### config.mk
export PLATFORM = asap7
export DESIGN_NAME = lzrw1_job_sequencer
export DESIGN_NICKNAME = d
export VERILOG_FILES = /design/src/rtl/lzrw1_job_sequencer.sv
export SDC_FILE = /design/constraint.sdc
export NUM_CORES = 1
export LEC_CHECK = 0
export ABC_AREA = 0
export BUFFER_PORTS_ARGS = -buffer_cell BUFx4_ASAP7_75t_R
export CORE_ASPECT_RATIO = 0.8
export CORE_MARGIN = 1
export CORE_UTILIZATION = 45
export CORNER = TC
export CTS_CLUSTER_SIZE = 14
export DETAILED_ROUTE_END_ITERATION = 8
export GPL_TIMING_DRIVEN = 0
export PLACE_DENSITY = 0.68
export REMOVE_ABC_BUFFERS = 1
export SKIP_CTS_REPAIR_TIMING = 1
export SYNTH_ARGS = -nofsm -noshare
export SYNTH_HDL_FRONTEND = slang
export SYNTH_SLANG_ARGS = --single-unit
### constraint.sdc
# times in ps, capacitances in fF
create_clock -name clock -period 320 [get_ports clock]
set_input_delay 48 -clock clock [delete_from_list [all_inputs] [get_ports clock]]
set_output_delay 48 -clock clock [all_outputs]
set_load 5 [all_outputs]
### src/rtl/lzrw1_job_sequencer.sv
// Front-end job sequencer for the LZRW1 compressor core: feeds a 16-byte lookahead
// window one byte per core_valid pulse, flushes at end of job and waits for Done.
`timescale 1ns/1ps

module lzrw1_job_sequencer #(
  parameter int WINDOW     = 16,
  parameter int STRINGSIZE = 4096,
  parameter int TIMEOUT    = 8192
) (
  input  logic                  clock,
  input  logic                  reset,
  input  logic                  start,
  input  logic                  in_valid,
  output logic                  in_ready,
  input  logic [7:0]            in_data,
  input  logic                  in_last,
  output logic                  core_clear,
  output logic                  core_valid,
  output logic [WINDOW*8-1:0]   core_window,
  input  logic                  core_done,
  output logic                  busy,
  output logic                  job_done,
  output logic [1:0]            job_err,
  output logic [12:0]           byte_count
);

  localparam int FILLW  = $clog2(WINDOW + 1);
  localparam int PADW   = $clog2(WINDOW);
  localparam int TIMERW = $clog2(TIMEOUT);
  localparam int CNTW   = 13;

  typedef enum logic [2:0] {
    S_IDLE,
    S_CLEAR,
    S_LOAD,
    S_FLUSH,
    S_WAIT,
    S_FINISH
  } state_t;

  state_t                state_q, state_d;
  logic [WINDOW*8-1:0]   window_q, window_d;
  logic [FILLW-1:0]      fill_q, fill_d;
  logic [CNTW-1:0]       count_q, count_d;
  logic [PADW-1:0]       pad_q, pad_d;
  logic [TIMERW-1:0]     timer_q, timer_d;
  logic [1:0]            err_q, err_d;
  logic                  core_valid_q, core_valid_d;
  logic [WINDOW*8-1:0]   core_window_q;
  logic                  core_clear_q;
  logic                  busy_q;
  logic                  job_done_q;
  logic                  in_ready_q;
  logic                  accept;
  logic                  shift;
  logic [7:0]            shift_byte;

  assign accept = (state_q == S_LOAD) && in_valid && in_ready_q;

  always_comb begin
    state_d      = state_q;
    window_d     = window_q;
    fill_d       = fill_q;
    count_d      = count_q;
    pad_d        = pad_q;
    timer_d      = timer_q;
    err_d        = err_q;
    shift        = 1'b0;
    shift_byte   = 8'h00;
    core_valid_d = 1'b0;

    case (state_q)
      S_IDLE: begin
        if (start) state_d = S_CLEAR;
      end
      S_CLEAR: begin
        window_d = '0;
        fill_d   = '0;
        count_d  = '0;
        err_d    = 2'b00;
        state_d  = S_LOAD;
      end
      S_LOAD: begin
        if (accept) begin
          shift      = 1'b1;
          shift_byte = in_data;
          count_d    = count_q + CNTW'(1);
          if (in_last) begin
            state_d = S_FLUSH;
            pad_d   = PADW'(WINDOW - 1);
          end else if (count_q == CNTW'(STRINGSIZE - 1)) begin
            err_d[0] = 1'b1;
            state_d  = S_FLUSH;
            pad_d    = PADW'(WINDOW - 1);
          end
        end
      end
      S_FLUSH: begin
        // Zero padding pushes the tail bytes down to lane 0, one per cycle.
        shift = 1'b1;
        pad_d = pad_q - PADW'(1);
        if (pad_q == PADW'(1)) begin
          state_d = S_WAIT;
          timer_d = '0;
        end
      end
      S_WAIT: begin
        timer_d = timer_q + TIMERW'(1);
        if (core_done) begin
          state_d = S_FINISH;
        end else if (timer_q == TIMERW'(TIMEOUT - 1)) begin
          err_d[1] = 1'b1;
          state_d  = S_FINISH;
        end
      end
      S_FINISH: begin
        state_d = S_IDLE;
      end
      default: begin
        state_d = S_IDLE;
      end
    endcase

    if (shift) begin
      window_d = {shift_byte, window_q[WINDOW*8-1:8]};
      if (fill_q != FILLW'(WINDOW)) fill_d = fill_q + FILLW'(1);
      core_valid_d = ((fill_q == FILLW'(WINDOW)) || (fill_q == FILLW'(WINDOW - 1)));
    end
  end

  // Status outputs are registered from the next state so they align with state_q.
  always_ff @(posedge clock or negedge reset) begin
    if (!reset) begin
      state_q       <= S_IDLE;
      window_q      <= '0;
      fill_q        <= '0;
      count_q       <= '0;
      pad_q         <= '0;
      timer_q       <= '0;
      err_q         <= 2'b00;
      core_valid_q  <= 1'b0;
      core_window_q <= '0;
      core_clear_q  <= 1'b0;
      busy_q        <= 1'b0;
      job_done_q    <= 1'b0;
      in_ready_q    <= 1'b0;
    end else begin
      state_q      <= state_d;
      window_q     <= window_d;
      fill_q       <= fill_d;
      count_q      <= count_d;
      pad_q        <= pad_d;
      timer_q      <= timer_d;
      err_q        <= err_d;
      core_valid_q <= core_valid_d;
      if (core_valid_d) core_window_q <= window_d;
      core_clear_q <= (state_d == S_CLEAR);
      busy_q       <= (state_d != S_IDLE);
      job_done_q   <= (state_d == S_FINISH);
      in_ready_q   <= (state_d == S_LOAD) && (count_d < CNTW'(STRINGSIZE));
    end
  end

  assign in_ready    = in_ready_q;
  assign core_clear  = core_clear_q;
  assign core_valid  = core_valid_q;
  assign core_window = core_window_q;
  assign busy        = busy_q;
  assign job_done    = job_done_q;
  assign job_err     = err_q;
  assign byte_count  = count_q;

endmodule

==> results of run 1 <==
## how the worst min path moves through the flow
| stage | startpoint | to | slack, ps |
|---|---|---|---|
| 2_1_floorplan | reset | busy | 27 |
| 3_3_place_gp | window_q[6] | window_q[6] | 54 |
| 3_5_place_dp | window_q[7] | window_q[7] | 54 |
| 4_1_cts | reset | window_q[13] | -36 |
| 5_1_grt | core_done | job_done | 2 |
| 6_report | reset | window_q[63] | 7 |
## worst register-to-register path, stage by stage, from the launching register on
cell         delay (ps)
DFFASRHQNx1          79
BUFx3                34
AND5x2               25
OR3x2                44
BUFx6f               25
BUFx12f              20
BUFx12f              21
BUFx12f              19
BUFx12f              21
OAI22x1              17
OA21x2               27
## cell families after synthesis
logic type / count (synthesis) / synth area share
AO/OA/AOI/OAI: 327 / 0.204
flip-flops: 301 / 0.595
buffers and inverters: 264 / 0.0946
AND/OR/NAND/NOR: 223 / 0.105
XOR/XNOR: 1 / 0.000837
other: 1 / 0.000228
## routing by layer
layer | share of wire | GRT usage
M2 | 0.39 | 0.196
M4 | 0.093 | 0.0239
M3 | 0.48 | 0.150
M5 | 0.033 | 0.0167
M6 | 0 | 0
M7 | 0 | 0
## report_power, final
part,internal [uW],switching [uW],total [uW]
combinational,1570,1520,3090
clock,506,398,903
sequential,1550,338,1890
total,3630,2260,5890
## layout by cell type (no fill, tap or decap), types with 25 or more instances in the layout
master	n
OA21x2	141
INVx1	175
BUFx12f	27
BUFx3	63
OAI22x1	123
BUFx4	161
DFFASRHQNx1	301
NAND2x1	117
TIEHIx1	301
BUFx2	25
BUFx16f	35
## sequential cells by signal (all words and copies together), names as in the netlist
name and flops:
busy 1, byte_count 13, in_ready 1, window_q 128
timer_q 13, core_valid 1, pad_q 4, job_done 1
core_clear 1, core_window 128, job_err 2, fill_q 5
state_q 3
## through the flow
stage / setup slack (ps) / instances / TNS [ps] / utilization
2_1_floorplan: -830 / 1334 / -181391 / -
3_3_place_gp: -1056 / 1631 / -236506 / 0.509
3_5_place_dp: -213 / 1662 / -32337 / 0.529
4_1_cts: -223 / 1689 / -34395 / 0.547
5_1_grt: -41.8 / 1824 / -4446 / 0.590
6_report: -35.7 / 1824 / -3347 / 0.590
## layout make-up
cell class | instances | area (sq um)
well taps | 136 | 3.97
repair buffers | 325 | 41.2
flip-flops and latches | 301 | 114
tie cells | 301 | 13.2
clock inverters | 2 | 0.262
clock buffers | 25 | 7.58
fillers | 2062 | 173
multi-input cells | 553 | 61.1
inverters | 181 | 8.00
==> metrics.md, run 1 <==
| Metric | Value |
|---|---|
| Die W | `25.1 um` |
| Port buffer count | `161` |
| Post-Syn Area | `192 sq um` |
| WP buf/inv | `6` |
| Clock Pin Slew Worst Setup and Hold Paths | `14 ps` |
| Vias in the first global route | `10600` |
| Hold Vio Cnt, Final | `0` |
| Die Span Y | `20.5 um` |
| Bufs on Longest Clock Path | `3` |
| Post-synthesis cell count | `1117` |
| Seq cells post-synth | `301` |
| Max_slew headroom | `0.0162` |
| Post-DP Area | `223 sq um` |
| Distinct cells, synth | `31` |
| Total grt overflow | `0` |
| Leakage | `0.205 uW` |
| Final Skew | `9.14 ps` |
| Critical Path Sink Type | `flip-flop` |
| Synth top cells by count | `301 x DFFASRHQNx1, 175 x INVx1, 141 x OA21x2` |
| Vias/cell | `6.76` |
| Worst setup endpoint | `core_window[24]` |
| Syn avg cell area | `0.172 sq um` |
| Core box area | `422 sq um` |
| CTS Root Cell | `BUFx8` |
| Vias | `12300` |
| Fmax achieved | `2810 MHz` |
| CTS tree | `done` |
| Iteration-0 DRC Markers | `269` |
| Worst path slowest cell | `DFFASRHQNx1` |
| R2R Setup Slk | `-36 ps` |
| Die Area | `513 sq um` |
| Worst R2R End | `core_window[24]` |
| Number of antenna diodes | `0` |
| Setup violators final | `181` |
| CTS sink count | `301` |
| Final Wtd Congestion | `0.527` |
| Routed WL per cell | `2.03 um` |
| CP startpoint | `state_q[2]` |
| Most instantiated library cell after synthesis | `DFFASRHQNx1` |
| PnR worst setup slack | `-35.7 ps` |
| WHS | `7.23 ps` |
| Critical R2R Launch | `state_q[2]` |
| Largest fanout on the critical path | `8` |
| Synth area leader | `DFFASRHQNx1` |
| Violated checks | `setup timing` |
| Slew at the pin with the worst max-slew slack | `315 ps` |
| Cell Pwr Density | `23600 nW/um^2` |
| Antenna-violating nets left | `0` |
| Share of post-route cells with drive strength above 1 | `0.323` |
| Worst path depth | `10` |
| M2 Wirelength | `1440 um` |
| Final period util | `1.11` |
| Area delta synth->final | `30.1%` |
| NumNets Final | `1702` |
| Starting density of the core | `0.454` |
| RSZ-0062 raised after global routing | `true` |
| M4 wire length | `346 um` |
| Largest net degree at the start of global routing | `114` |
| Final wirelength | `3710 um` |
| DP Wirelength | `2320 um` |
| Main area contributors after synthesis | `DFFASRHQNx1 60%, OAI22x1 9.4%, OA21x2 7.5%` |
| Share of flip-flops with an asynchronous set or reset | `1.00` |
| Top-area cell type share of the netlist area | `0.595` |
| CP Class | `reg -> reg` |
| First-pass DRT Iterations | `4` |
| Worst Hold Class | `in -> async` |
| CP delay by family, top | `buffers and inverters` |
| CP Cell Sequence | `BUFx3 -> AND5x2 -> OR3x2 -> BUFx6f -> BUFx12f -> BUFx12f -> BUFx12f -> BUFx12f -> OAI22x1 -> OA21x2` |
| First-pass GRT wire length | `5360 um` |
| Fin. max-slew vios | `0` |
| Drc violations | `0` |
| Finished Cell Area | `249 sq um` |
| CP dominant cell by count | `BUFx12f` |
| Maxcap violations | `0` |
| Tot Pwr | `5890 uW` |
| VDD IR max | `0.00663 V` |
| Synth warnings | `1` |
| Minimum clock period | `356 ps` |
| CP arrival | `426 ps` |
| Sequential cell area fraction in the yosys report | `0.595` |
| M3 WL post-DR | `1790 um` |
| Crit path required time | `390 ps` |
| Startpoint class of the critical path | `flip-flop` |
| Reg2reg path depth | `10` |
| Status | `finished, violations left` |
| H-tree Lvls | `1` |
| Io pins | `162` |
| Main synth FF type | `DFFASRHQNx1` |
| Worst skew pair latency | `95 ps` |
| Rows | `68` |
| Max stage delay on crit path | `79 ps` |
| CTS Buf Count | `25` |
| GRT Total Usage | `0.0783` |
Power figures use the tool's default switching activity.
==> run 2: changes to the inputs <==
--- a/config.mk
+++ b/config.mk
@@ -17,4 +17,5 @@
 export PLACE_DENSITY = 0.68
 export REMOVE_ABC_BUFFERS = 1
+export SETUP_SLACK_MARGIN = 10.0
 export SKIP_CTS_REPAIR_TIMING = 1
 export SYNTH_ARGS = -nofsm -noshare
--- a/constraint.sdc
+++ b/constraint.sdc
@@ -3,3 +3,3 @@
 set_input_delay 48 -clock clock [delete_from_list [all_inputs] [get_ports clock]]
 set_output_delay 48 -clock clock [all_outputs]
-set_load 5 [all_outputs]
+set_load 1 [all_outputs]
==> metrics.md, run 2 (synthesis gave the netlist of run 1 again) <==
| Metric | Value |
|---|---|
| Slew at the pin with the worst max-slew slack | `285 ps (-29.3 ps)` |
| Startpoint class of the critical path | `flip-flop` |
| Violated checks | `setup timing` |
| Dpl cells | `1662 (unchanged)` |
| RSZ-0062 raised after global routing | `true` |
| CP Cell Sequence | `BUFx3 -> AND5x2 -> OR3x2 -> BUFx6f -> BUFx12f -> BUFx12f -> BUFx12f -> BUFx12f -> OAI22x1 -> OA21x2` |
| Largest net degree at the start of global routing | `114 (unchanged)` |
| CP dominant cell by count | `BUFx12f` |
| Worst skew pair latency | `94 ps (about the same)` |
| Number of antenna diodes | `0 (unchanged)` |
| Port buffer count | `161 (unchanged)` |
| FILL cells | `2058 (-0.19%)` |
| Core box area | `422 sq um (unchanged)` |
| Area delta synth->final | `27.3%` |
| NumNets Final | `1668 (-2.0%)` |
| Multi-input combinational cell area | `60.9 sq um (-0.29%)` |
| Vias | `12100 (-2.1%)` |
| Die Span Y | `20.5 um (unchanged)` |
| Final wirelength | `3550 um (-4.3%)` |
| VDD IR max | `0.00671 V (+1.1%)` |
| CP arrival | `426 ps (about the same)` |
| Drc violations | `0 (unchanged)` |
| Final period util | `1.11 (about the same)` |
| Die W | `25.1 um (unchanged)` |
| Fmax achieved | `2810 MHz (about the same)` |
| Minimum clock period | `356 ps (+0.335 ps)` |
| WP buf/inv | `6 (unchanged)` |
| Antenna-violating nets left | `0 (unchanged)` |
| Bufs on Longest Clock Path | `3 (unchanged)` |
| Place WS | `-213 ps (unchanged)` |
| Leakage | `0.196 uW (-4.5%)` |
| WHS | `8.05 ps (+0.825 ps)` |
| Most frequent cells in the layout | `301 x DFFASRHQNx1, 301 x TIEHIx1, 175 x INVx1, 160 x BUFx4, 141 x OA21x2` |
| CTS tree | `done` |
| Cell Count, Final, Fillers Out | `1790 (-1.9%)` |
| Share of post-route cells with drive strength above 1 | `0.308 (-0.0157)` |
| Largest fanout on the critical path | `8 (unchanged)` |
| First-pass DRT Iterations | `4 (unchanged)` |
| Starting density of the core | `0.454 (unchanged)` |
| Iteration-0 DRC Markers | `245 (-8.9%)` |
| GRT Total Usage | `0.0783 (unchanged)` |
| CTS Root Cell | `BUFx8` |
| Worst Hold Class | `in -> async` |
| Final Skew | `8.97 ps (-0.165 ps)` |
| Register Area | `114 sq um (unchanged)` |
| Status | `finished, violations left` |
| Hold Vio Cnt, Final | `0 (unchanged)` |
| Total grt overflow | `0 (unchanged)` |
| Routed WL per cell | `1.98 um (-2.5%)` |
| Rows | `68 (unchanged)` |
| Final Wtd Congestion | `0.527 (unchanged)` |
| Fin. max-slew vios | `0 (unchanged)` |
| Maxcap violations | `0 (unchanged)` |
| Worst path slowest cell | `DFFASRHQNx1` |
| Max_slew headroom | `0.108 (+0.0917)` |
| PnR worst setup slack | `-36.0 ps (-0.335 ps)` |
| CP delay by family, top | `buffers and inverters` |
| Critical Path Sink Type | `flip-flop` |
| Die Area | `513 sq um (unchanged)` |
| CP Class | `reg -> reg` |
| Cell Pwr Density | `21600 nW/um^2 (-8.4%)` |
| Setup violators final | `189 (+4.4%)` |
| Vias/cell | `6.74 (-0.29%)` |
| H-tree Lvls | `1 (unchanged)` |
| Max stage delay on crit path | `79 ps (about the same)` |
| DP Wirelength | `2320 um (unchanged)` |
| Clock Pin Slew Worst Setup and Hold Paths | `13 ps (about the same)` |
| Core Util, Final | `0.578 (-0.0127)` |
| CTS Buf Count | `25 (unchanged)` |
| Vias in the first global route | `10600 (unchanged)` |
| Crit path required time | `390 ps (about the same)` |
| CTS sink count | `301 (unchanged)` |
| Io pins | `162 (unchanged)` |
| First-pass GRT wire length | `5360 um (unchanged)` |
[run 2: worst register-to-register path, stage delays in order (launching register included)]
cell	delay [ps]
DFFASRHQNx1	79
BUFx3	34
AND5x2	25
OR3x2	44
BUFx6f	25
BUFx12f	20
BUFx12f	21
BUFx12f	19
BUFx12f	21
OAI22x1	17
OA21x2	27
[run 2: final cells by class]
class | count | share of cell area
Multi-Input combinational cell | 553 | 0.250
Clock inverter | 2 | 0.00108
Inverter | 181 | 0.0328
Tap cell | 136 | 0.0163
Timing Repair Buffer | 291 | 0.148
Sequential cell | 301 | 0.468
Tie cell | 301 | 0.0540
Clock buffer | 25 | 0.0311
[run 2: stage by stage]
stage	instance area, sq um	setup TNS (ps)	power (uW)
CTS	231	-34395	4950
global route	244	-4898	5470
finish	244	-3786	5280
floorplan	195	-181391	3030
detailed placement	223	-32337	4050
global placement	215	-236506	3500
[run 2: layer usage]
layer | track usage | vias to the layer above | wire length (um) | share of wire
M1 | - | 4426 | - | -
M2 | 0.196 | 6906 | 1370 | 0.39
M3 | 0.150 | 609 | 1730 | 0.49
M4 | 0.0239 | 129 | 326 | 0.092
M5 | 0.0167 | 0 | 122 | 0.034
M6 | 0 | 0 | 0 | 0
M7 | 0 | - | 0 | 0
[run 2: power breakdown]
| group | switching [uW] | internal [uW] |
|---|---|---|
| logic | 1140 | 1350 |
| registers | 335 | 1550 |
| clock network | 398 | 506 |
| total | 1870 | 3410 |
[run 2: path summary, 6_finish.rpt]
check                                   to  slack (ps)     startpoint  cells past startpoint
max                        core_window[24]         -36     state_q[2]                     10
min                            window_q[7]           8          reset                      4
max reg2reg                core_window[24]         -36     state_q[2]                     10
min reg2reg                   window_q[95]          52  window_q[103]                      1
max in group asynchronous    window_q[108]         173          reset                      5
min in group clock                job_done           8      core_done                      3
